Note: the PDK is modified. The flow below ran on ASAP7 with modified .lib files, in which the cells' delays, pin capacitances and power were randomly rescaled. The results are therefore not those of the original ASAP7. The other PDK files (.lef, .gds, wire RC) are unchanged.

===== src/rtl/mul_if.sv =====
// Handshake bundle between an issuing stage and the shift-add multiplier.
// The master issues operands and acknowledges results.
// The slave (the multiplier) reports ready/busy/valid and the product.
interface mul_if #(
    parameter int word_width = 16
);
    logic                      start;
    logic [word_width-1:0]     A;
    logic [word_width-1:0]     B;
    logic                      ack;
    logic                      ready;
    logic                      busy;
    logic                      valid;
    logic [2*word_width-1:0]   R;

    modport master (
        output start, A, B, ack,
        input  ready, busy, valid, R
    );

    modport slave (
        input  start, A, B, ack,
        output ready, busy, valid, R
    );
endinterface


===== src/rtl/mul_sequencer.sv =====
// Multi-cycle unsigned shift-add multiplier.
// One shared carry-lookahead adder is reused once per iteration.
// The partial product P shifts right by one bit each cycle.
// A start/ready + valid/ack handshake lets the issuing stage stall on the unit.

// Carry-lookahead adder built from cascade_size-bit lookahead groups.
// Group carries chain from one group to the next.
module fast_adder #(
    parameter int width        = 16,
    parameter int cascade_size = 4
) (
    input  logic [width-1:0] a,
    input  logic [width-1:0] b,
    input  logic             c_in,
    output logic [width-1:0] sum,
    output logic             c_out
);
    logic [width-1:0] gen;
    logic [width-1:0] prop;
    logic [width:0]   carry;
    logic             term;
    logic             chain;

    assign gen  = a & b;
    assign prop = a ^ b;

    // Expanded lookahead carries inside each group, seeded by the group's carry-in
    always_comb begin
        carry    = '0;
        term     = 1'b0;
        chain    = 1'b1;
        carry[0] = c_in;
        for (int grp = 0; grp < width / cascade_size; grp++) begin
            for (int i = 0; i < cascade_size; i++) begin
                chain = 1'b1;
                term  = 1'b0;
                for (int j = i; j >= 0; j--) begin
                    term  = term | (chain & gen[grp*cascade_size + j]);
                    chain = chain & prop[grp*cascade_size + j];
                end
                carry[grp*cascade_size + i + 1] = term | (chain & carry[grp*cascade_size]);
            end
        end
    end

    assign sum   = prop ^ carry[width-1:0];
    assign c_out = carry[width];
endmodule

module mul_sequencer #(
    parameter int word_width   = 16,
    parameter int cascade_size = 4
) (
    input  logic  clk,
    input  logic  reset,
    mul_if.slave  bus
);
    localparam int step_w = $clog2(word_width) + 1;

    typedef enum logic [1:0] {IDLE, CALC, DONE} state_t;

    state_t                  state_q;
    state_t                  state_d;
    logic [2*word_width-1:0] p_q;
    logic [word_width-1:0]   m_q;
    logic [step_w-1:0]       step_q;
    logic                    busy_q;
    logic                    valid_q;
    logic [word_width-1:0]   addend;
    logic [word_width-1:0]   sum;
    logic                    c_out;
    logic                    last_step;
    logic                    ready;
    logic                    accept;
    logic                    calc_en;

    // Add the multiplicand into the upper half only when the current multiplier bit is set
    assign addend    = p_q[0] ? m_q : '0;
    assign last_step = (step_q == step_w'(word_width - 1));

    fast_adder #(
        .width        (word_width),
        .cascade_size (cascade_size)
    ) u_adder (
        .a     (p_q[2*word_width-1:word_width]),
        .b     (addend),
        .c_in  (1'b0),
        .sum   (sum),
        .c_out (c_out)
    );

    // State register
    always_ff @(posedge clk) begin
        if (reset) state_q <= IDLE;
        else       state_q <= state_d;
    end

    // Next-state logic; a DONE result acked together with start chains straight into CALC
    always_comb begin
        state_d = state_q;
        case (state_q)
            IDLE:    if (bus.start) state_d = CALC;
            CALC:    if (last_step) state_d = DONE;
            DONE:    if (bus.ack)   state_d = bus.start ? CALC : IDLE;
            default: state_d = IDLE;
        endcase
    end

    // Handshake decode: operands are accepted whenever start meets ready
    always_comb begin
        ready   = (state_q == IDLE) || ((state_q == DONE) && bus.ack);
        accept  = bus.start && ready;
        calc_en = (state_q == CALC);
    end

    // Partial product, multiplicand and iteration count
    always_ff @(posedge clk) begin
        if (reset) begin
            p_q    <= '0;
            m_q    <= '0;
            step_q <= '0;
        end else if (accept) begin
            p_q    <= {{word_width{1'b0}}, bus.B};
            m_q    <= bus.A;
            step_q <= '0;
        end else if (calc_en) begin
            p_q    <= {c_out, sum, p_q[word_width-1:1]};
            step_q <= step_q + 1'b1;
        end
    end

    // Registered status flags track the state being entered
    always_ff @(posedge clk) begin
        if (reset) begin
            busy_q  <= 1'b0;
            valid_q <= 1'b0;
        end else begin
            busy_q  <= (state_d == CALC);
            valid_q <= (state_d == DONE);
        end
    end

    assign bus.ready = ready;
    assign bus.busy  = busy_q;
    assign bus.valid = valid_q;
    assign bus.R     = p_q;
endmodule


===== src/flat_wrapper.sv =====
// flat-port wrapper written by rule: the top's interface ports become plain ports
module mul_sequencer_flat 
#(
    parameter int word_width   = 16,
    parameter int cascade_size = 4
)
  (clk, reset, bus_start, bus_A, bus_B, bus_ack, bus_ready, bus_busy, bus_valid, bus_R);
  mul_if #(.word_width(word_width)) bus_i ();
  input  logic clk;
  input  logic reset;
  input wire logic [$bits(bus_i.start)-1:0] bus_start;
  input wire logic [$bits(bus_i.A)-1:0] bus_A;
  input wire logic [$bits(bus_i.B)-1:0] bus_B;
  input wire logic [$bits(bus_i.ack)-1:0] bus_ack;
  output wire logic [$bits(bus_i.ready)-1:0] bus_ready;
  output wire logic [$bits(bus_i.busy)-1:0] bus_busy;
  output wire logic [$bits(bus_i.valid)-1:0] bus_valid;
  output wire logic [$bits(bus_i.R)-1:0] bus_R;
  assign bus_i.start = bus_start;
  assign bus_i.A = bus_A;
  assign bus_i.B = bus_B;
  assign bus_i.ack = bus_ack;
  assign bus_ready = bus_i.ready;
  assign bus_busy = bus_i.busy;
  assign bus_valid = bus_i.valid;
  assign bus_R = bus_i.R;
  mul_sequencer #(.word_width(word_width), .cascade_size(cascade_size)) u_core (.clk(clk), .reset(reset), .bus(bus_i));
endmodule

===== config.mk =====
export PLATFORM = asap7
export DESIGN_NAME = mul_sequencer_flat
export DESIGN_NICKNAME = d
export VERILOG_FILES = /design/src/rtl/mul_if.sv /design/src/rtl/mul_sequencer.sv /design/src/flat_wrapper.sv
export SDC_FILE = /design/constraint.sdc
export NUM_CORES = 1
export LEC_CHECK = 0
export ABC_AREA = 1
export BUFFER_PORTS_ARGS = -buffer_cell BUFx2_ASAP7_75t_R
export CELL_PAD_IN_SITES_DETAIL_PLACEMENT = 1
export CELL_PAD_IN_SITES_GLOBAL_PLACEMENT = 2
export CORE_MARGIN = 1.5
export CORE_UTILIZATION = 32
export CORNER = TC
export CTS_CLUSTER_SIZE = 40
export DETAILED_ROUTE_END_ITERATION = 8
export GPL_TIMING_DRIVEN = 0
export MAX_ROUTING_LAYER = M5
export PLACE_DENSITY = 0.76
export SLEW_MARGIN = 20
export SYNTH_ARGS = -nofsm -noshare
export SYNTH_HDL_FRONTEND = slang
export SYNTH_SLANG_ARGS = --single-unit
export TC_NLDM_LIB_FILES = /design/modified/asap7sc7p5t_AO_RVT_TT_nldm_211120.lib /design/modified/asap7sc7p5t_INVBUF_RVT_TT_nldm_220122.lib /design/modified/asap7sc7p5t_OA_RVT_TT_nldm_211120.lib /design/modified/asap7sc7p5t_SIMPLE_RVT_TT_nldm_211120.lib /design/modified/asap7sc7p5t_SEQ_RVT_TT_nldm_220123.lib

===== constraint.sdc =====
# times in ps, capacitances in fF
create_clock -name clk -period 380 [get_ports clk]
set_clock_uncertainty 20 [all_clocks]
set_input_delay 38 -clock clk [delete_from_list [all_inputs] [get_ports clk]]
set_output_delay 38 -clock clk [all_outputs]
set_load 1 [all_outputs]

===== asap7_excerpts/config.mk =====
# From asap7/config.mk (excerpt)
# A value set with ?= is a default, which the design's own settings replace.
export DONT_USE_CELLS          = *x1p*_ASAP7* *xp*_ASAP7*
export DONT_USE_CELLS          += SDF* ICG*
export PLACE_DENSITY ?= 0.60
export MIN_ROUTING_LAYER       ?= M2
export MIN_CLK_ROUTING_LAYER   ?= M4
export MAX_ROUTING_LAYER       ?= M7

===== asap7_excerpts/tech.lef =====
# From asap7/lef/asap7_tech_1x_201209.lef (excerpt)
LAYER M1
  TYPE ROUTING ;
  DIRECTION VERTICAL ;
  PITCH 0.036 ;
  WIDTH 0.018 ;
END M1
LAYER M2
  TYPE ROUTING ;
  DIRECTION HORIZONTAL ;
  WIDTH 0.018 ;
  PITCH 0.045 0.036 ;
END M2
LAYER M3
  TYPE ROUTING ;
  DIRECTION VERTICAL ;
  PITCH 0.036 ;
  WIDTH 0.018 ;
END M3
LAYER M4
  TYPE ROUTING ;
  DIRECTION HORIZONTAL ;
  PITCH 0.048 ;
  WIDTH 0.024 ;
END M4
LAYER M5
  TYPE ROUTING ;
  DIRECTION VERTICAL ;
  PITCH 0.048 ;
  WIDTH 0.024 ;
END M5
LAYER M6
  TYPE ROUTING ;
  DIRECTION HORIZONTAL ;
  PITCH 0.064 ;
  WIDTH 0.032 ;
END M6
LAYER M7
  TYPE ROUTING ;
  DIRECTION VERTICAL ;
  PITCH 0.064 ;
  WIDTH 0.032 ;
  TYPE ROUTING ;
  DIRECTION VERTICAL ;
END M7
# From asap7/lef/asap7sc7p5t_28_R_1x_220121a.lef (excerpt)
SITE asap7sc7p5t
  CLASS CORE ;
  SIZE 0.054 BY 0.270 ;
END asap7sc7p5t

===== asap7_excerpts/setRC.tcl =====
# From asap7/setRC.tcl (excerpt)
# kohm/um and fF/um, for estimates until the routed wires are extracted.
set_layer_rc -layer M2 -resistance 4.62311E-02 -capacitance 1.84542E-01
set_layer_rc -layer M3 -resistance 3.63251E-02 -capacitance 1.53955E-01
set_layer_rc -layer M4 -resistance 2.03083E-02 -capacitance 1.89434E-01
set_layer_rc -layer M5 -resistance 1.93005E-02 -capacitance 1.71593E-01
set_layer_rc -layer M6 -resistance 1.18619E-02 -capacitance 1.76146E-01
set_layer_rc -layer M7 -resistance 1.25311E-02 -capacitance 1.47030E-01
set_wire_rc -signal -resistance 3.23151E-02 -capacitance 1.73323E-01
set_wire_rc -clock -resistance 5.13971E-02 -capacitance 1.44549E-01

===== asap7_excerpts/modified/cells.lib =====
/* modified .lib: these are not the original PDK's values */
/* Excerpt of the modified library that the flow read. It holds, for a selection of cell families,
   the type with the most instances after synthesis of run 1. It also covers part of the worst setup
   path after synthesis of run 1. Delay tables are given for some arcs of that path, cut to the rows
   and columns near its slews and loads. Where several tables fit an arc's edges, the slowest sets
   its delay; tables that set no delay on this path are left out. Further tables are examples, with
   their first few index points only. Units and nominal conditions, the same in each file, are given
   once. Everything else is left out. */
/* /design/modified/asap7sc7p5t_AO_RVT_TT_nldm_211120.lib (modified) */
library (asap7sc7p5t_AO_RVT_TT_nldm_211120) {
  delay_model : table_lookup;
  capacitive_load_unit (1,ff);
  leakage_power_unit : "1pW";
  time_unit : "1ps";
  voltage_unit : "1V";
  input_threshold_pct_fall : 50;
  input_threshold_pct_rise : 50;
  nom_voltage : 0.7;
  output_threshold_pct_fall : 50;
  output_threshold_pct_rise : 50;
  slew_lower_threshold_pct_fall : 10;
  slew_lower_threshold_pct_rise : 10;
  slew_upper_threshold_pct_fall : 90;
  slew_upper_threshold_pct_rise : 90;
  lu_table_template (delay_template_7x7_x1) {
    variable_1 : input_net_transition;
    variable_2 : total_output_net_capacitance;
  }
  power_lut_template (power_template_7x7_x1) {
    variable_1 : input_transition_time;
    variable_2 : total_output_net_capacitance;
  }
  cell (AO21x1_ASAP7_75t_R) {
    area : 0.08748;
    leakage_power () {
      value : 149.24;
    }
    pin (Y) {
      direction : output;
      function : "(A1 * A2) + (B)";
      max_capacitance : 46.08;
      timing () {
        related_pin : "A1";
        timing_sense : positive_unate;
        timing_type : combinational;
        cell_fall (delay_template_7x7_x1) {
          index_1 ("20, 40, 80");
          index_2 ("0.72, 1.44, 2.88");
          values ( \
            "21.496, 24.1623, 28.8016", \
            "26.3292, 29.0864, 33.7887", \
            "32.9344, 35.8083, 40.5885" \
          );
        }
      }
      internal_power () {
        related_pin : "B";
        when : "(!A1 * !A2)";
        rise_power (power_template_7x7_x1) {
          index_1 ("5, 10, 20");
          index_2 ("0.72, 1.44, 2.88");
          values ( \
            "0.102083, 0.106177, 0.109529", \
            "0.0978811, 0.101744, 0.10522", \
            "0.0937644, 0.0970203, 0.101406" \
          );
        }
      }
    }
    pin (A1) {
      direction : input;
      capacitance : 0.722832;
    }
    pin (A2) {
      direction : input;
      capacitance : 0.741026;
    }
    pin (B) {
      direction : input;
      capacitance : 0.741958;
    }
  }
}
/* /design/modified/asap7sc7p5t_INVBUF_RVT_TT_nldm_220122.lib (modified) */
library (asap7sc7p5t_INVBUF_RVT_TT_nldm_211120) {
  lu_table_template (delay_template_7x7_x1) {
    variable_1 : input_net_transition;
    variable_2 : total_output_net_capacitance;
  }
  power_lut_template (power_template_7x7_x1) {
    variable_1 : input_transition_time;
    variable_2 : total_output_net_capacitance;
  }
  cell (BUFx2_ASAP7_75t_R) {
    area : 0.0729;
    leakage_power () {
      value : 174.625;
    }
    pin (Y) {
      direction : output;
      function : "A";
      max_capacitance : 92.16;
    }
    pin (A) {
      direction : input;
      capacitance : 0.635792;
    }
  }
  cell (BUFx4f_ASAP7_75t_R) {
    area : 0.11664;
    pin (Y) {
      direction : output;
      function : "A";
      max_capacitance : 184.32;
      timing () {
        related_pin : "A";
        timing_sense : positive_unate;
        timing_type : combinational;
        cell_fall (delay_template_7x7_x1) {
          index_1 ("10, 20");
          index_2 ("2.88, 5.76, 11.52");
          values ( \
            "12.783, 14.7174, 18.163", \
            "15.1411, 17.1209, 20.558" \
          );
        }
      }
    }
    pin (A) {
      direction : input;
      capacitance : 1.19499;
    }
  }
  cell (INVx1_ASAP7_75t_R) {
    area : 0.04374;
    leakage_power () {
      value : 76.7382;
    }
    pin (Y) {
      direction : output;
      function : "!A";
      max_capacitance : 46.08;
      timing () {
        related_pin : "A";
        timing_sense : negative_unate;
        timing_type : combinational;
        cell_fall (delay_template_7x7_x1) {
          index_1 ("10, 20, 40, 80, 160");
          index_2 ("1.44, 2.88, 5.76");
          values ( \
            "6.29895, 9.19882, 14.9725", \
            "8.29207, 11.4091, 17.1721", \
            "11.05, 15.2416, 21.7304", \
            "14.7051, 20.5819, 29.2283", \
            "19.3681, 27.5066, 39.5115" \
          );
        }
      }
      internal_power () {
        related_pin : "A";
        rise_power (power_template_7x7_x1) {
          index_1 ("5, 10, 20");
          index_2 ("0.72, 1.44, 2.88");
          values ( \
            "0.105771, 0.108539, 0.110408", \
            "0.101126, 0.103737, 0.104537", \
            "0.0994975, 0.101148, 0.104429" \
          );
        }
      }
    }
    pin (A) {
      direction : input;
      capacitance : 0.836903;
    }
  }
}
/* /design/modified/asap7sc7p5t_OA_RVT_TT_nldm_211120.lib (modified) */
library (asap7sc7p5t_OA_RVT_TT_nldm_211120) {
  lu_table_template (delay_template_7x7_x1) {
    variable_1 : input_net_transition;
    variable_2 : total_output_net_capacitance;
  }
  cell (OA21x2_ASAP7_75t_R) {
    area : 0.10206;
    leakage_power () {
      value : 238.281;
    }
    pin (Y) {
      direction : output;
      function : "(A1 * B) + (A2 * B)";
      max_capacitance : 92.16;
    }
    pin (A1) {
      direction : input;
      capacitance : 0.743277;
    }
    pin (A2) {
      direction : input;
      capacitance : 0.783754;
    }
    pin (B) {
      direction : input;
      capacitance : 0.767356;
    }
  }
  cell (OAI21x1_ASAP7_75t_R) {
    area : 0.11664;
    pin (Y) {
      direction : output;
      function : "(!A1 * !A2) + (!B)";
      max_capacitance : 46.08;
      timing () {
        related_pin : "B";
        timing_sense : negative_unate;
        timing_type : combinational;
        when : "(!A1 * A2)";
        cell_fall (delay_template_7x7_x1) {
          index_1 ("10, 20, 40");
          index_2 ("0.72, 1.44");
          values ( \
            "9.71726, 11.7637", \
            "12.2938, 14.8562", \
            "15.8187, 19.2491" \
          );
        }
      }
    }
    pin (A1) {
      direction : input;
      capacitance : 1.49062;
    }
    pin (A2) {
      direction : input;
      capacitance : 1.27635;
    }
    pin (B) {
      direction : input;
      capacitance : 1.67592;
    }
  }
}
/* /design/modified/asap7sc7p5t_SIMPLE_RVT_TT_nldm_211120.lib (modified) */
library (asap7sc7p5t_SIMPLE_RVT_TT_nldm_211120) {
  lu_table_template (delay_template_7x7_x1) {
    variable_1 : input_net_transition;
    variable_2 : total_output_net_capacitance;
  }
  cell (AND2x2_ASAP7_75t_R) {
    area : 0.08748;
    leakage_power () {
      value : 143.795;
    }
    pin (Y) {
      direction : output;
      function : "(A * B)";
      max_capacitance : 92.16;
      timing () {
        related_pin : "A";
        timing_sense : positive_unate;
        timing_type : combinational;
        cell_fall (delay_template_7x7_x1) {
          index_1 ("5, 10");
          index_2 ("1.44, 2.88");
          values ( \
            "18.9923, 21.9677", \
            "20.6388, 23.706" \
          );
        }
      }
    }
    pin (A) {
      direction : input;
      capacitance : 0.589658;
    }
    pin (B) {
      direction : input;
      capacitance : 0.642113;
    }
  }
  cell (FAx1_ASAP7_75t_R) {
    area : 0.20412;
    leakage_power () {
      value : 273.724;
    }
    pin (CON) {
      direction : output;
      function : "(!A * !B) + (!A * !CI) + (!B * !CI)";
      max_capacitance : 46.08;
      timing () {
        related_pin : "CI";
        timing_sense : negative_unate;
        timing_type : combinational;
        when : "(A * !B)";
        cell_fall (delay_template_7x7_x1) {
          index_1 ("20, 40, 80");
          index_2 ("1.44, 2.88");
          values ( \
            "21.3432, 29.1549", \
            "27.3046, 35.1107", \
            "35.6485, 46.0493" \
          );
        }
      }
    }
    pin (SN) {
      direction : output;
      function : "(A * B * !CI) + (A * !B * CI) + (!A * B * CI) + (!A * !B * !CI)";
      max_capacitance : 46.08;
    }
    pin (A) {
      direction : input;
      capacitance : 2.39332;
    }
    pin (B) {
      direction : input;
      capacitance : 2.61569;
    }
    pin (CI) {
      direction : input;
      capacitance : 1.95774;
    }
  }
  cell (NAND2x1_ASAP7_75t_R) {
    area : 0.08748;
    leakage_power () {
      value : 158.75;
    }
    pin (Y) {
      direction : output;
      function : "(!A) + (!B)";
      max_capacitance : 46.08;
      timing () {
        related_pin : "B";
        timing_sense : negative_unate;
        timing_type : combinational;
        cell_rise (delay_template_7x7_x1) {
          index_1 ("10, 20");
          index_2 ("1.44, 2.88");
          values ( \
            "12.6419, 18.2806", \
            "16.1087, 21.7454" \
          );
        }
      }
    }
    pin (A) {
      direction : input;
      capacitance : 1.16842;
    }
    pin (B) {
      direction : input;
      capacitance : 1.16859;
    }
  }
  cell (NOR2x1_ASAP7_75t_R) {
    area : 0.08748;
    leakage_power () {
      value : 105.861;
    }
    pin (Y) {
      direction : output;
      function : "(!A * !B)";
      max_capacitance : 46.08;
      timing () {
        related_pin : "A";
        timing_sense : negative_unate;
        timing_type : combinational;
        cell_rise (delay_template_7x7_x1) {
          index_1 ("5, 10");
          index_2 ("0.72, 1.44, 2.88");
          values ( \
            "8.83134, 11.501, 16.7604", \
            "10.2621, 12.9529, 18.2395" \
          );
        }
      }
    }
    pin (A) {
      direction : input;
      capacitance : 1.1816;
    }
    pin (B) {
      direction : input;
      capacitance : 1.20027;
    }
  }
  cell (OR2x2_ASAP7_75t_R) {
    area : 0.08748;
    leakage_power () {
      value : 252.312;
    }
    pin (Y) {
      direction : output;
      function : "(A) + (B)";
      max_capacitance : 92.16;
    }
    pin (A) {
      direction : input;
      capacitance : 0.516851;
    }
    pin (B) {
      direction : input;
      capacitance : 0.531179;
    }
  }
  cell (OR3x1_ASAP7_75t_R) {
    area : 0.08748;
    pin (Y) {
      direction : output;
      function : "(A) + (B) + (C)";
      max_capacitance : 46.08;
      timing () {
        related_pin : "C";
        timing_sense : positive_unate;
        timing_type : combinational;
        cell_fall (delay_template_7x7_x1) {
          index_1 ("5, 10, 20");
          index_2 ("1.44, 2.88");
          values ( \
            "27.7514, 32.98", \
            "28.7503, 33.9865", \
            "30.5838, 35.7983" \
          );
        }
      }
    }
    pin (A) {
      direction : input;
      capacitance : 0.603339;
    }
    pin (B) {
      direction : input;
      capacitance : 0.564123;
    }
    pin (C) {
      direction : input;
      capacitance : 0.564415;
    }
  }
  cell (XOR2x2_ASAP7_75t_R) {
    area : 0.16038;
    leakage_power () {
      value : 241.688;
    }
    pin (Y) {
      direction : output;
      function : "(A * !B) + (!A * B)";
      max_capacitance : 92.16;
      timing () {
        related_pin : "A";
        timing_sense : positive_unate;
        timing_type : combinational;
        when : "!B";
        cell_rise (delay_template_7x7_x1) {
          index_1 ("5, 10");
          index_2 ("1.44, 2.88, 5.76");
          values ( \
            "16.798, 19.6469, 24.5294", \
            "17.6777, 20.5247, 25.4071" \
          );
        }
      }
    }
    pin (A) {
      direction : input;
      capacitance : 1.16946;
    }
    pin (B) {
      direction : input;
      capacitance : 1.23448;
    }
  }
}
/* /design/modified/asap7sc7p5t_SEQ_RVT_TT_nldm_220123.lib (modified) */
library (asap7sc7p5t_SEQ_RVT_TT_nldm_220123) {
  lu_table_template (delay_template_7x7) {
    variable_1 : input_net_transition;
    variable_2 : total_output_net_capacitance;
  }
  power_lut_template (passive_power_template_7x1) {
    variable_1 : input_transition_time;
  }
  cell (DFFHQNx1_ASAP7_75t_R) {
    area : 0.2916;
    leakage_power () {
      value : 379.066;
    }
    pin (QN) {
      direction : output;
      function : "IQN";
      max_capacitance : 46.08;
      timing () {
        related_pin : "CLK";
        timing_sense : non_unate;
        timing_type : rising_edge;
        cell_fall (delay_template_7x7) {
          index_1 ("5, 10");
          index_2 ("1.44, 2.88");
          values ( \
            "52.6543, 61.3027", \
            "54.4612, 63.1104" \
          );
        }
      }
    }
    pin (CLK) {
      direction : input;
      capacitance : 0.465241;
      internal_power () {
        when : "(!D * !QN)";
        fall_power (passive_power_template_7x1) {
          index_1 ("5, 10, 20");
          values ( \
            "0.763203, 0.758639, 0.750793" \
          );
        }
      }
    }
    pin (D) {
      direction : input;
      capacitance : 0.547646;
    }
    ff (IQN,IQNN) {
      clocked_on : "CLK";
      next_state : "!D";
    }
  }
}

(results with the modified .lib)
=== Word level (Yosys, flattened, before mapping) ===
Index checks and enable logic that the tools add are counted.

* Equality and inequality tests: 5
* Mux-type cells: 8
* Bitwise operators: 96
* Reduce and logical (&&, ||, !) cells: 6
* Add/sub/neg operators: 1

{| class="wikitable"
|+ Operators by type and width
! cell !! count
|-
| bitwise AND 1 bit || 57
|-
| two-way mux 16 bit || 3
|-
| bitwise OR 1 bit || 36
|-
| XOR 16 bit || 2
|-
| bitwise AND 16 bit || 1
|-
| two-way mux 2 bit || 3
|-
| case mux 2 bit (3 select lines) || 1
|-
| adder 5 x 1 -> 5 bit (second input constant) || 1
|-
| equality test 5 x 4 -> 1 bit (second input constant) || 1
|-
| equality test 2 x 1 -> 1 bit (second input constant) || 2
|-
| equality test 2 bit (second input constant) || 2
|-
| logical AND 1 bit || 2
|-
| zero test 2 bit || 1
|-
| nonzero test 2 bit || 1
|-
| OR reduction 2 bit || 1
|-
| logical OR 1 bit || 1
|-
| two-way mux 1 bit || 1
|}

* Bits in registers: 57
* Logic and storage cells: 123

=== Depth between registers and ports, before layout ===
Gate-level depths: netlist of run 1.

* Depth in word-level cells: 15
* Gate-level depth with buffers: 16
* Depth with buffers taken out: 14

=== Hierarchy ===
From an unflattened synthesis of run 1, not the netlist that was laid out.

* Cells, all modules: 456
* Area total of the unflattened synthesis: 56.468 um^2

{| class="wikitable"
|+ Modules (own cells, without submodules)
! module !! area an instance (um^2) !! cells each !! times used
|-
| mul_sequencer || 45.213 || 354 || 1
|-
| fast_adder || 11.256 || 102 || 1
|}

=== Worst setup path after synthesis of run 1 ===
OpenSTA, ideal clock, no wires.

* Path kind: flip-flop to flip-flop
* Start point: register u_core.p_q[0], in the netlist u_core.bus.R[0]
* End point: register u_core.p_q[21], in the netlist u_core.bus.R[21]
* Clock period less this slack: 424.3 ps
* Path slack: -44.3 ps
* Setup time: 5.4 ps
* Cell stages (with the launch flop): 15
* Buffers on the path: 2
* Arrival: 398.8 ps
* Cell sequence: DFFHQNx1 > BUFx12f > BUFx4f > OR3x1 > FAx1 > INVx1 > NAND2x1 > OAI21x1 > AOI21x1 > INVx1 > FAx1 > FAx1 > FAx1 > AO21x1 > AND2x2

* Word-level cells in the longest chain between the ends: 9
* Elaborated cells between the ends (all ways): 17
* Those cells by class: 1 x mux; 16 x bitwise

{| class="wikitable"
|+ RTL lines
! what !! line !! RTL
|-
| start: declaration || mul_sequencer.sv:64 || <nowiki>logic [2*word_width-1:0] p_q;</nowiki>
|-
| start signal: assignment || mul_sequencer.sv:123 || <nowiki>p_q <= {{word_width{1'b0}}, bus.B};</nowiki>
|-
| start signal: assignment || mul_sequencer.sv:127 || <nowiki>p_q <= {c_out, sum, p_q[word_width-1:1]};</nowiki>
|-
| two-way mux 16 bit (*) || mul_sequencer.sv:78 || <nowiki>assign addend = p_q[0] ? m_q : '0;</nowiki>
|-
| XOR 16 bit or bitwise AND 16 bit (tied branches) || mul_sequencer.sv:25, mul_sequencer.sv:24 ||
|-
| bitwise AND 1 bit, on equally long branches || mul_sequencer.sv:38, mul_sequencer.sv:39 ||
|-
| bitwise OR 1 bit, or another cell as far along || mul_sequencer.sv:38 || <nowiki>term = term | (chain & gen[grp*cascade_size + j]);</nowiki>
|-
| bitwise OR 1 bit or bitwise AND 1 bit (tied branches) || mul_sequencer.sv:38 ||
|-
| bitwise OR 1 bit || mul_sequencer.sv:38 ||
|-
| bitwise AND 1 bit || mul_sequencer.sv:41 || <nowiki>carry[grp*cascade_size + i + 1] = term | (chain & carry[grp*cascade_size]);</nowiki>
|-
| bitwise OR 1 bit || mul_sequencer.sv:41 ||
|-
| XOR 16 bit (*) || mul_sequencer.sv:46 || <nowiki>assign sum = prop ^ carry[width-1:0];</nowiki>
|-
| via u_core.sum[6] || mul_sequencer.sv:70 || <nowiki>logic [word_width-1:0] sum;</nowiki>
|}

The timed path passes the listed nets; every way through them passes the cells marked *.
A chain may end at the register's enable or synchronous reset.

=== Worst setup path after layout of run 1 ===
* Start point: register u_core.p_q[0], in the netlist u_core.bus.R[0]
* End point: register u_core.p_q[27], in the netlist u_core.bus.R[27]

* Word-level cells in the longest chain between the ends: 11
* Elaborated cells between the ends (all ways): 34
* Those cells by class: 1 x mux; 33 x bitwise

{| class="wikitable"
|+ RTL lines
! what !! line
|-
| two-way mux 16 bit (*) || mul_sequencer.sv:78
|-
| XOR 16 bit or bitwise AND 16 bit (tied branches) || mul_sequencer.sv:25, mul_sequencer.sv:24
|-
| bitwise AND 1 bit, on equally long branches || mul_sequencer.sv:38, mul_sequencer.sv:39
|-
| bitwise OR 1 bit, or another cell as far along || mul_sequencer.sv:38
|-
| bitwise OR 1 bit or bitwise AND 1 bit (tied branches) || mul_sequencer.sv:38
|-
| bitwise OR 1 bit || mul_sequencer.sv:38
|-
| bitwise AND 1 bit || mul_sequencer.sv:41
|-
| bitwise OR 1 bit || mul_sequencer.sv:41
|-
| bitwise AND 1 bit || mul_sequencer.sv:41
|-
| bitwise OR 1 bit || mul_sequencer.sv:41
|-
| XOR 16 bit (*) || mul_sequencer.sv:46
|}

Every way passes the cells marked *; elsewhere a longest branch is shown, timed or not.

=== Cells and area after synthesis of run 1, for the excerpt's cell types ===
{| class="wikitable"
|+ Cells by type
! cell type !! count !! area of all instances (um^2)
|-
| INVx1 || 64 || 2.799
|-
| DFFHQNx1 || 55 || 16.038
|-
| AO21x1 || 38 || 3.324
|-
| AND2x2 || 29 || 2.537
|-
| NAND2x1 || 26 || 2.274
|-
| NOR2x1 || 26 || 2.274
|-
| OA21x2 || 19 || 1.939
|-
| BUFx2 || 14 || 1.021
|-
| XOR2x2 || 12 || 1.925
|-
| FAx1 || 8 || 1.633
|-
| OAI21x1 || 7 || 0.816
|-
| OR2x2 || 2 || 0.175
|-
| OR3x1 || 2 || 0.175
|-
| BUFx4f || 1 || 0.117
|-
| types not in the excerpt (18) || 70 || 8.704
|-
| all cells || 373 || 45.752
|}

=== Worst setup path after synthesis of run 1, arc by arc ===
OpenSTA, ideal clock, no wires.

* Path kind: flip-flop to flip-flop
* Clock arrival at the launching flip-flop: 0.0 ps

{| class="wikitable"
|+ Arcs
! cell type !! arc !! transitions !! input transition (ps) !! output load (fF) !! arc delay (ps)
|-
| DFFHQNx1 || CLK to QN || rise to fall || 0.0 || 2.79 || 58.9
|-
| BUFx12f || A to Y || fall to fall || 35.7 || 16.82 || 20.2
|-
| BUFx4f || A to Y || fall to fall || 10.8 || 10.04 || 17.5
|-
| OR3x1 || C to Y || fall to fall || 14.1 || 2.62 || 33.8
|-
| FAx1 || CI to CON || fall to rise || 22.0 || 2.79 || 37.1
|-
| INVx1 || A to Y || rise to fall || 63.7 || 2.37 || 16.6
|-
| NAND2x1 || B to Y || fall to rise || 18.6 || 1.67 || 16.5
|-
| OAI21x1 || B to Y || rise to fall || 26.6 || 1.25 || 15.6
|-
| AOI21x1 || A2 to Y || fall to rise || 17.2 || 2.32 || 17.5
|-
| INVx1 || A to Y || rise to fall || 24.6 || 2.62 || 11.7
|-
| FAx1 || B to CON || fall to rise || 13.9 || 1.95 || 30.6
|-
| FAx1 || CI to CON || rise to fall || 51.7 || 1.96 || 32.8
|-
| FAx1 || CI to CON || fall to rise || 41.0 || 1.23 || 31.4
|-
| FAx1 || CON to SN || rise to fall || 43.7 || 0.71 || 17.2
|-
| AO21x1 || A1 to Y || fall to fall || 29.9 || 0.57 || 23.3
|-
| AND2x2 || A to Y || fall to fall || 8.3 || 0.54 || 18.2
|}

* Arrival: 398.8 ps
* Data required time: 354.6 ps
* Path slack: -44.3 ps

(results with the modified .lib)
==> results of run 1 <==
worst paths after layout:
path / startpoint / to / depth (start not counted)
worst max-delay path: u_core.bus.R[0] / u_core.bus.R[27] / 16
worst max register to register: u_core.bus.R[0] / u_core.bus.R[27] / 16
worst min register to register: u_core.step_q[1] / u_core.step_q[1] / 1
worst min-delay path: bus_A[10] / u_core.m_q[10] / 2
stage by stage:
step / TNS, ps / instance area [µm²] / utilization [%] / std cells
5_1_grt: -371 / 55.6 / 40.1 / 552
4_1_cts: -179 / 55.2 / 39.8 / 547
6_report: -201 / 55.6 / 40.1 / 552
2_1_floorplan: -210 / 45.9 / - / 373
3_5_place_dp: -436 / 53.5 / 38.6 / 529
3_3_place_gp: -421 / 53.5 / 38.6 / 529
cells by family (layout without fill, tap and decap cells):
group / Yosys count / in the layout / share of synthesized area (%)
xor gates and xnor gates: 17 / 17 / 6.02
AOI/OAI and AO/OA: 104 / 104 / 23.8
adders and majority gates: 8 / 8 / 3.57
buffers and inverters: 83 / 176 / 9.78
DFF: 55 / 55 / 35.1
and+or+nand+nor: 106 / 106 / 21.8
flip-flops by register name, summed over array words and instances (netlist names):
| register | count |
|---|---|
| u_core.bus.R | 32 |
| u_core.m_q | 16 |
| u_core.step_q | 5 |
| u_core.state_q | 2 |
timing repair:
action	in CTS	in global routing
setup endpoints to repair	12	11
setup buffers	6	2
pin swaps	13	4
hold buffers	4	3
hold endpoints to repair	4	3
where the power goes:
group	internal, mW	total, mW	switching [mW]
clock network	0.0329	0.0901	0.0572
logic	0.0405	0.0903	0.0498
registers	0.245	0.253	0.00783
total	0.318	0.433	0.115
worst max-delay path: stages (launching register included):
cell,delay [ps]
DFFHQNx1,58
BUFx12,20
BUFx12f,10
OR3x1,35
FAx1,34
INVx1,16
NAND2x1,17
OAI21x1,16
AOI21x1,19
NAND3x1,14
NAND2x1,23
AOI21x1,18
INVx2,10
FAx1,47
NOR2x1,15
AO21x1,15
AND2x2,18
cell type report:
cell class                 instances  area, µm²  share of cell area (%)
sequential                        55       16.0                    28.9
tap                               86       2.51                    4.51
clock buffer                       7      0.831                    1.50
clock inverter                     1     0.0583                   0.105
inverter                          66       2.93                    5.27
multi-input combinational        235       25.2                    45.4
timing repair buffer              85       6.31                    11.4
buffer                            17       1.66                    2.99
placed cells by master, fill, tap and decap left out, types with 4 or more instances in the layout:
cell type  count
OA211x2       15
AO32x1        15
AND3x1         9
NOR2x1        26
BUFx4          5
AOI21x1        8
AO21x1        38
BUFx3          8
FAx1           8
OA21x2        19
XOR2x2        12
BUFx2         91
NOR2x2         4
DFFHQNx1      55
INVx1         64
OAI21x1        7
AND2x2        29
NAND2x1       26
layer usage:
layer,global-route usage [%],vias to the layer above,wire length [µm]
M4,2.96,32,97
M6,-,0,0
M7,-,-,0
M2,14.0,1841,485
M3,10.9,121,476
M5,1.89,0,38
M1,-,1371,-
==> metrics.csv, run 1 <==
metric;value;unit
H-tree depth;2;
ranking of synthesized cells by area;DFFHQNx1 (35%), AO21x1 (7.3%), INVx1 (6.1%), AND2x2 (5.5%), NAND2x1 (5.0%);
share of cells above drive strength 1;42.5;%
Die Area;224;µm²
clk slew on worst S/H paths;22;ps
hpwl dp;836;µm
io pins;71;
Avg Synthesized Cell Area;0.123;µm²
CTS root buf;BUFx4;
failing checks;negative setup slack;
hold_ws;2.63;ps
Synth top area share;35.1;%
fin crit share;110;%
Worst slew margin;74.5;%
Pleak;70.3;nW
TritonCTS clock tree;built;
yosys warns;1;
Slew Limit Fails;0;
Least-Margin Pin Slew;81.5;ps
number of nets with antenna violations after routing;0;
Mapped Nets;417;
most area-hungry cell type in the Yosys netlist;DFFHQNx1;
Top FF cell, synth;DFFHQNx1;
final hold vios;0;
Crit Path Class;flop to flop;
via/cell ratio;6.10;
Max Clk Rate;2.39;GHz
GRT Residual Overflow;0;
RSZ-0062 raised after global routing;yes;
pre-CTS setup slack;-62.4;ps
endpoints failing setup;9;
Syn Inst Count;373;
register area share after synthesis;35.1;%
Hold WC Path Type;primary input to flop;
FF+latch count, synth;55;
status;finished, violations left;
gr usage total;7.90;%
Arr. time, crit path;427;ps
Routed WL per cell;1.99;µm
WP data required;389;ps
die height;15.0;µm
Post-Syn Area;45.8;µm²
count leader, synth;INVx1;
CP startpoint kind;flop;
TritonCTS Buffers;5;
DR DRC count;0;
Clock Latency Late Sink;41;ps
largest net degree at the start of global routing;17;
Clock Tree Buf Depth;2;
CTS sink count;55;
Rows;43;
Die X;15.0;µm
iteration-0 DRC count of the detailed router;75;
Antenna diodes;0;
peak supply drop;2.13;mV
post-route minimum period;418;ps
Yosys cell types;32;
PnR worst setup slack;-38.0;ps
total wire length;1.10;mm
Port Buf Inserts;70;
DR vias;3365;
Layout fillers;900;
Max Fanout on Critical Path;3;
R2R Setup Slk;-38;ps
asr flop ratio synth;0;%
MaxCap Viol Count;0;
DR pass1 iterations;4;
pwr dens;7790;nW/µm²
vias in the first global route;3414;
first-pass GRT wire length;1.74;mm
RD Place Congestion;0.570;
synth cell count leaders;INVx1 (64), DFFHQNx1 (55), AO21x1 (38);
Core Footprint;139;µm²
Starting Density;33.0;%
nets;509;
area grow syn2layout;21.5;%
CP Capture Type;flop;
Gates resized, CTS repair;0;
Power Total;433;µW
Note: power is estimated with default switching activity, not from simulation.
==> run 2: changes to the inputs <==
--- a/config.mk
+++ b/config.mk
@@ -12,8 +12,11 @@
 export CORE_MARGIN = 1.5
 export CORE_UTILIZATION = 32
 export CORNER = TC
+export CTS_BUF_LIST = BUFx16f_ASAP7_75t_R
+export CTS_CLUSTER_DIAMETER = 15
 export CTS_CLUSTER_SIZE = 40
 export DETAILED_ROUTE_END_ITERATION = 8
+export GPL_ROUTABILITY_DRIVEN = 0
 export GPL_TIMING_DRIVEN = 0
 export MAX_ROUTING_LAYER = M5
 export PLACE_DENSITY = 0.76
(results with the modified .lib)
==> run 2 against run 1 <==
Compared with the run above: total power rose by 13%; clock power rose by 61%; the run still ends with negative setup slack unresolved; cell count fell by 1.4%; non-clock buffer count fell by 8; largest cell class unchanged.
==> metrics.csv, run 2 (synthesis gave the netlist of run 1 again) <==
metric;value;unit;change
Layout fillers;900;;unchanged
register area;16.0;µm²;unchanged
PnR worst setup slack;-36.0;ps;was -38.0 ps
Least-Margin Pin Slew;81.2;ps;was 81.5 ps
first-pass GRT wire length;1.73;mm;was 1.74 mm
DP Cell Count;529;;unchanged
endpoints failing setup;8;;was 9
Antenna diodes;0;;unchanged
Non-Filler Instances;544;;was 552
Max Clk Rate;2.40;GHz;was 2.39 GHz
fin crit share;109;%;was 110%
vias in the first global route;3411;;was 3414
number of nets with antenna violations after routing;0;;unchanged
area of the multi-input gates;25.2;µm²;unchanged
CP Capture Type;flop;;unchanged
commonest cells after routing, fill and taps aside;BUFx2 (84), INVx1 (65), DFFHQNx1 (55), AO21x1 (38), AND2x2 (29);;was BUFx2 (91), INVx1 (64), DFFHQNx1 (55), AO21x1 (38), AND2x2 (29)
DR WL M3;480;µm;was 476 µm
Clock Tree Buf Depth;2;;unchanged
Hold Buf Count CTS;0;;was 4
Hold WC Path Type;primary input to flop;;unchanged
DR WL M4;99;µm;was 97 µm
nets;501;;was 509
DRT M2 WL;478;µm;was 485 µm
via/cell ratio;6.11;;was 6.10
post-route minimum period;416;ps;was 418 ps
Die Area;224;µm²;unchanged
gr usage total;7.88;%;was 7.90%
Pleak;71.5;nW;was 70.3 nW
Port Buf Inserts;70;;unchanged
CTS sink count;55;;unchanged
max reg flops;32;;unchanged
peak supply drop;2.48;mV;was 2.13 mV
Worst slew margin;74.6;%;was 74.5%
DR vias;3325;;was 3365
commonest non-fill, non-tap cell in the layout;BUFx2;;unchanged
TritonCTS clock tree;built;;unchanged
final hold vios;0;;unchanged
WP data required;375;ps;was 389 ps
CP startpoint kind;flop;;unchanged
Starting Density;33.0;%;unchanged
Rows;43;;unchanged
total wire length;1.10;mm;about the same
MaxCap Viol Count;0;;unchanged
clk slew on worst S/H paths;9;ps;was 22 ps
Routed WL per cell;2.01;µm;was 1.99 µm
GRT Residual Overflow;0;;unchanged
H-tree depth;2;;unchanged
iteration-0 DRC count of the detailed router;97;;was 75
Crit Path Class;flop to flop;;unchanged
status;finished, violations left;;unchanged
hpwl dp;836;µm;unchanged
area grow syn2layout;22.1;%;was 21.5%
Arr. time, crit path;411;ps;was 427 ps
setup TNS;-164;ps;was -201 ps
Core Footprint;139;µm²;unchanged
DR pass1 iterations;4;;unchanged
failing checks;negative setup slack;;unchanged
DR DRC count;0;;unchanged
Finished Cell Area;55.9;µm²;was 55.6 µm²
Clock Latency Late Sink;28;ps;was 41 ps
share of cells above drive strength 1;41.3;%;was 42.5%
io pins;71;;unchanged
Die X;15.0;µm;unchanged
RSZ-0062 raised after global routing;yes;;unchanged
Gates resized, CTS repair;0;;unchanged
die height;15.0;µm;unchanged
largest net degree at the start of global routing;17;;unchanged
CTS root buf;BUFx16f;;was BUFx4
Power Total;491;µW;was 433 µW
Post-Place Cell Area;53.5;µm²;unchanged
TritonCTS Buffers;5;;unchanged
Max Fanout on Critical Path;4;;was 3
Slew Limit Fails;0;;unchanged
pwr dens;8790;nW/µm²;was 7790 nW/µm²
[run 2: changes by cell type in the layout (fill, tap and decap cells not counted), sizes merged]
| cell | before | now |
|---|---|---|
| INV | 67 | 69 |
| BUF | 109 | 99 |
[run 2: area by class of cell]
cell class	count	share of cell area, %
Clock buffer	5	2.87
Multi-Input combinational cell	235	45.2
Sequential cell	55	28.7
Tap cell	86	4.49
Timing Repair Buffer	77	10.2
Clock inverter	3	0.287
Buffer	17	2.98
Inverter	66	5.25
[run 2: stage by stage]
| step | setup slack, ps | utilization [%] | hold WS, ps |
|---|---|---|---|
| floorplan | -36.4 | - | 28.2 |
| global placement | -60.4 | 38.6 | 39.7 |
| detailed placement | -62.4 | 38.6 | 39.6 |
| CTS | -37.1 | 40.3 | 8.00 |
| global route | -52.3 | 40.3 | 7.53 |
| finish | -36.0 | 40.3 | 9.01 |
[run 2: timing repair]
item | in CTS | in global routing
setup buffers | 6 | 1
pin swaps | 13 | 1
setup endpoints to repair | 12 | 10
[run 2: power by group]
part / internal (mW) / switching, mW / leakage (nW)
Sequential: 0.249 / 0.00785 / 20.3
Clock: 0.0758 / 0.0687 / 3.47
Combinational: 0.0395 / 0.0495 / 47.8
[run 2: per-layer routing]
| metal | GRT usage (%) | vias up | part of all wire [%] |
|---|---|---|---|
| M2 | 13.9 | 1822 | 44 |
| M4 | 2.92 | 30 | 9.0 |
| M6 | - | 0 | 0 |
| M5 | 1.91 | 0 | 3.3 |
| M1 | - | 1355 | - |
| M3 | 11.0 | 118 | 44 |
| M7 | - | - | 0 |
[run 2: final timing paths]
| path | from | to | slack (ps) | depth (start not counted) |
|---|---|---|---|---|
| setup / recovery | u_core.bus.R[0] | u_core.bus.R[27] | -36 | 16 |
| hold / removal | bus_A[11] | u_core.m_q[11] | 9 | 2 |
| setup reg to reg | u_core.bus.R[0] | u_core.bus.R[27] | -36 | 16 |
| hold reg to reg | u_core.step_q[1] | u_core.step_q[1] | 43 | 1 |
[run 2: worst max-delay path, stage by stage (launching register included)]
cell and delay, ps:
DFFHQNx1 54, BUFx12 20, BUFx12f 10, OR3x1 32
FAx1 31, INVx1 16, NAND2x1 17, OAI21x1 16
AOI21x1 19, NAND3x1 14, NAND2x1 25, AOI21x1 21
INVx2 10, FAx1 47, NOR2x1 15, AO21x1 15
AND2x2 18
==> run 3: changes to the inputs <==
--- a/config.mk
+++ b/config.mk
@@ -5,7 +5,6 @@
 export SDC_FILE = /design/constraint.sdc
 export NUM_CORES = 1
 export LEC_CHECK = 0
-export ABC_AREA = 1
 export BUFFER_PORTS_ARGS = -buffer_cell BUFx2_ASAP7_75t_R
 export CELL_PAD_IN_SITES_DETAIL_PLACEMENT = 1
 export CELL_PAD_IN_SITES_GLOBAL_PLACEMENT = 2
@@ -19,7 +18,7 @@
 export GPL_ROUTABILITY_DRIVEN = 0
 export GPL_TIMING_DRIVEN = 0
 export MAX_ROUTING_LAYER = M5
-export PLACE_DENSITY = 0.76
+export PLACE_DENSITY = 0.75
 export SLEW_MARGIN = 20
 export SYNTH_ARGS = -nofsm -noshare
 export SYNTH_HDL_FRONTEND = slang
(results with the modified .lib)
==> run 3 against run 2 <==
Compared with the run above: the flow still finishes with violations (negative setup slack); highest routed layer unchanged; area after synthesis increased by 2.3%; critical path type unchanged; sequential power grew 2%; sequential share of layout area decreased by 1.1 points; total power increased by 3.3%; non-clock buffer count grew 14; cell count decreased by 0.37%; utilization up 0.29 points; maximum frequency is 13% lower.
==> metrics.csv, run 3 <==
metric;value;unit;change
GRT Residual Overflow;0;;unchanged
synth cell count leaders;DFFHQNx1 (55), INVx1 (46), OA211x2 (33);;was INVx1 (64), DFFHQNx1 (55), AO21x1 (38)
worst r2r dst;u_core.bus.R[25];;was u_core.bus.R[27]
commonest non-fill, non-tap cell in the layout;BUFx2;;unchanged
CP Capture Type;flop;;unchanged
Hold WC Path Type;primary input to flop;;unchanged
FF+latch count, synth;55;;unchanged
peak supply drop;2.57;mV;was 2.48 mV
pwr dens;8720;nW/µm²;was 8790 nW/µm²
Synth top area share;34.3;%;was 35.1%
H-tree depth;2;;unchanged
Rows;44;;was 43
DRT M2 WL;494;µm;was 478 µm
DR WL M4;116;µm;was 99 µm
Antenna diodes;0;;unchanged
CTS sink count;55;;unchanged
reg2reg start;u_core.bus.R[0];;unchanged
failing checks;negative setup slack;;unchanged
most area-hungry cell type in the Yosys netlist;DFFHQNx1;;unchanged
pre-CTS setup slack;-133;ps;was -62.4 ps
number of nets with antenna violations after routing;0;;unchanged
vias in the first global route;3508;;was 3411
max reg flops;32;;unchanged
Worst slew margin;70.8;%;was 74.6%
status;finished, violations left;;unchanged
Routed WL per cell;2.22;µm;was 2.01 µm
Die X;15.1;µm;was 15.0 µm
Starting Density;32.7;%;was 33.0%
clk slew on worst S/H paths;9;ps;about the same
Clock Tree Buf Depth;2;;unchanged
via/cell ratio;6.56;;was 6.11
Crit Path Class;flop to flop;;unchanged
fin crit share;126;%;was 109%
post-route minimum period;480;ps;was 416 ps
DR pass1 iterations;3;;was 4
Yosys cell types;32;;unchanged
DR vias;3555;;was 3325
Pleak;77.5;nW;was 71.5 nW
Post-Syn Area;46.8;µm²;was 45.8 µm²
Layout Utilization;40.6;%;was 40.3%
DR DRC count;0;;unchanged
gr usage total;8.43;%;was 7.88%
Max Fanout on Critical Path;4;;unchanged
DR WL M3;557;µm;was 480 µm
die height;15.1;µm;was 15.0 µm
iteration-0 DRC count of the detailed router;52;;was 97
asr flop ratio synth;0;%;unchanged
area grow syn2layout;24.1;%;was 22.1%
CTS root buf;BUFx16f;;unchanged
Avg Synthesized Cell Area;0.129;µm²;was 0.123 µm²
hpwl dp;904;µm;was 836 µm
share of cells above drive strength 1;50.2;%;was 41.3%
final hold vios;0;;unchanged
Least-Margin Pin Slew;93.5;ps;was 81.2 ps
Syn Inst Count;364;;was 373
Clock Latency Late Sink;29;ps;was 28 ps
worst setup path start;u_core.bus.R[0];;unchanged
yosys warns;1;;unchanged
RSZ-0062 raised after global routing;yes;;unchanged
CP startpoint kind;flop;;unchanged
Core Footprint;143;µm²;was 139 µm²
R2R Setup Slk;-100;ps;was -36 ps
Reg2Reg Depth;17;;was 16
TritonCTS Buffers;5;;unchanged
first-pass GRT wire length;1.84;mm;was 1.73 mm
register area share after synthesis;34.3;%;was 35.1%
commonest cells after routing, fill and taps aside;BUFx2 (90), DFFHQNx1 (55), INVx1 (46), OA211x2 (33), NAND2x1 (25);;was BUFx2 (84), INVx1 (65), DFFHQNx1 (55), AO21x1 (38), AND2x2 (29)
TritonCTS clock tree;built;;unchanged
Mapped Nets;408;;was 417
Max Clk Rate;2.08;GHz;was 2.40 GHz
Port Buf Inserts;69;;was 70
total wire length;1.20;mm;was 1.10 mm
nets;498;;was 501
MaxCap Viol Count;0;;unchanged
endpoints failing setup;12;;was 8
Slew Limit Fails;0;;unchanged
Top FF cell, synth;DFFHQNx1;;unchanged
PnR worst setup slack;-99.9;ps;was -36.0 ps
count leader, synth;DFFHQNx1;;was INVx1
Die Area;228;µm²;was 224 µm²
io pins;71;;unchanged
ranking of synthesized cells by area;DFFHQNx1 (34%), OA211x2 (8.2%), XNOR2x2 (6.9%), AOI22x1 (4.7%), NAND2x1 (4.7%);;was DFFHQNx1 (35%), AO21x1 (7.3%), INVx1 (6.1%), AND2x2 (5.5%), NAND2x1 (5.0%)
largest net degree at the start of global routing;17;;unchanged
Hold Buf Count CTS;0;;unchanged
worst setup path endpoint;u_core.bus.R[25];;was u_core.bus.R[27]
Arr. time, crit path;482;ps;was 411 ps
WP data required;382;ps;was 375 ps
run 3: critical path, cell delays in order (launching register included):
cell and delay [ps]:
DFFHQNx1 54, BUFx6f 16, BUFx12f 11, BUFx12f 10, OR3x1 32, FAx1 31
INVx1 12, AO22x1 25, OA22x2 28, OR4x1 41, AND2x4 24, FAx1 20
INVx1 15, FAx1 29, XNOR2x2 33, XNOR2x2 22, NAND2x1 8, OA211x2 37
run 3: timing repair:
item	4_1_cts	5_1_grt
setup buffers	9	7
pin swaps	13	17
resized for setup	2	1
endpoints found under the setup margin	13	13
run 3: per-stage QoR:
step | TNS (ps) | cells | area, µm² | power [mW] | hold WS (ps)
floorplan | -633 | 364 | 47.3 | 0.341 | 36.7
global placement | -961 | 521 | 54.9 | 0.364 | 41.2
detailed placement | -993 | 521 | 54.9 | 0.365 | 41.6
CTS | -660 | 537 | 57.6 | 0.509 | 8.96
global route | -797 | 542 | 58.1 | 0.520 | 9.95
finish | -642 | 542 | 58.1 | 0.507 | 9.73
run 3: logic make-up (layout without fill, tap and decap cells):
| logic type | after synthesis | after routing | share of synthesized area, % |
|---|---|---|---|
| flip-flops | 55 | 55 | 34.3 |
| adder cells (fa/ha/maj) | 13 | 13 | 4.89 |
| AO/OA/AOI/OAI | 94 | 94 | 23.9 |
| XOR/XNOR | 21 | 21 | 7.19 |
| buffers and inverters | 71 | 161 | 8.35 |
| AND/OR/NAND/NOR | 110 | 110 | 21.4 |
run 3: area by class of cell:
type,instances,area (µm²)
buffer,25,2.46
tap,88,2.57
inverter,46,2.01
clock buffer,5,1.60
clock inverter,2,0.131
fill,912,85.0
sequential,55,16.0
multi-input combinational,238,27.0
timing repair buffer,83,6.25
run 3: worst min path at each step:
stage,startpoint,end,slack (ps),cells past startpoint
global placement,reset,u_core.bus.R[10],41,2
detailed placement,reset,u_core.bus.R[12],42,2
floorplan,bus_B[15],u_core.bus.R[15],37,1
CTS,reset,u_core.bus.R[13],9,2
finish,reset,u_core.bus.R[12],10,2
global route,reset,u_core.bus.R[12],10,2
run 3: power breakdown:
group	internal, mW	switching, mW
sequential	0.251	0.0123
combinational	0.0449	0.0547
clock	0.0757	0.0681
run 3: layer usage:
metal	share of wire [%]	global-route usage, %
M6	0	-
M4	9.7	3.40
M7	0	-
M2	41	14.2
M3	46	12.5
M5	2.7	1.58
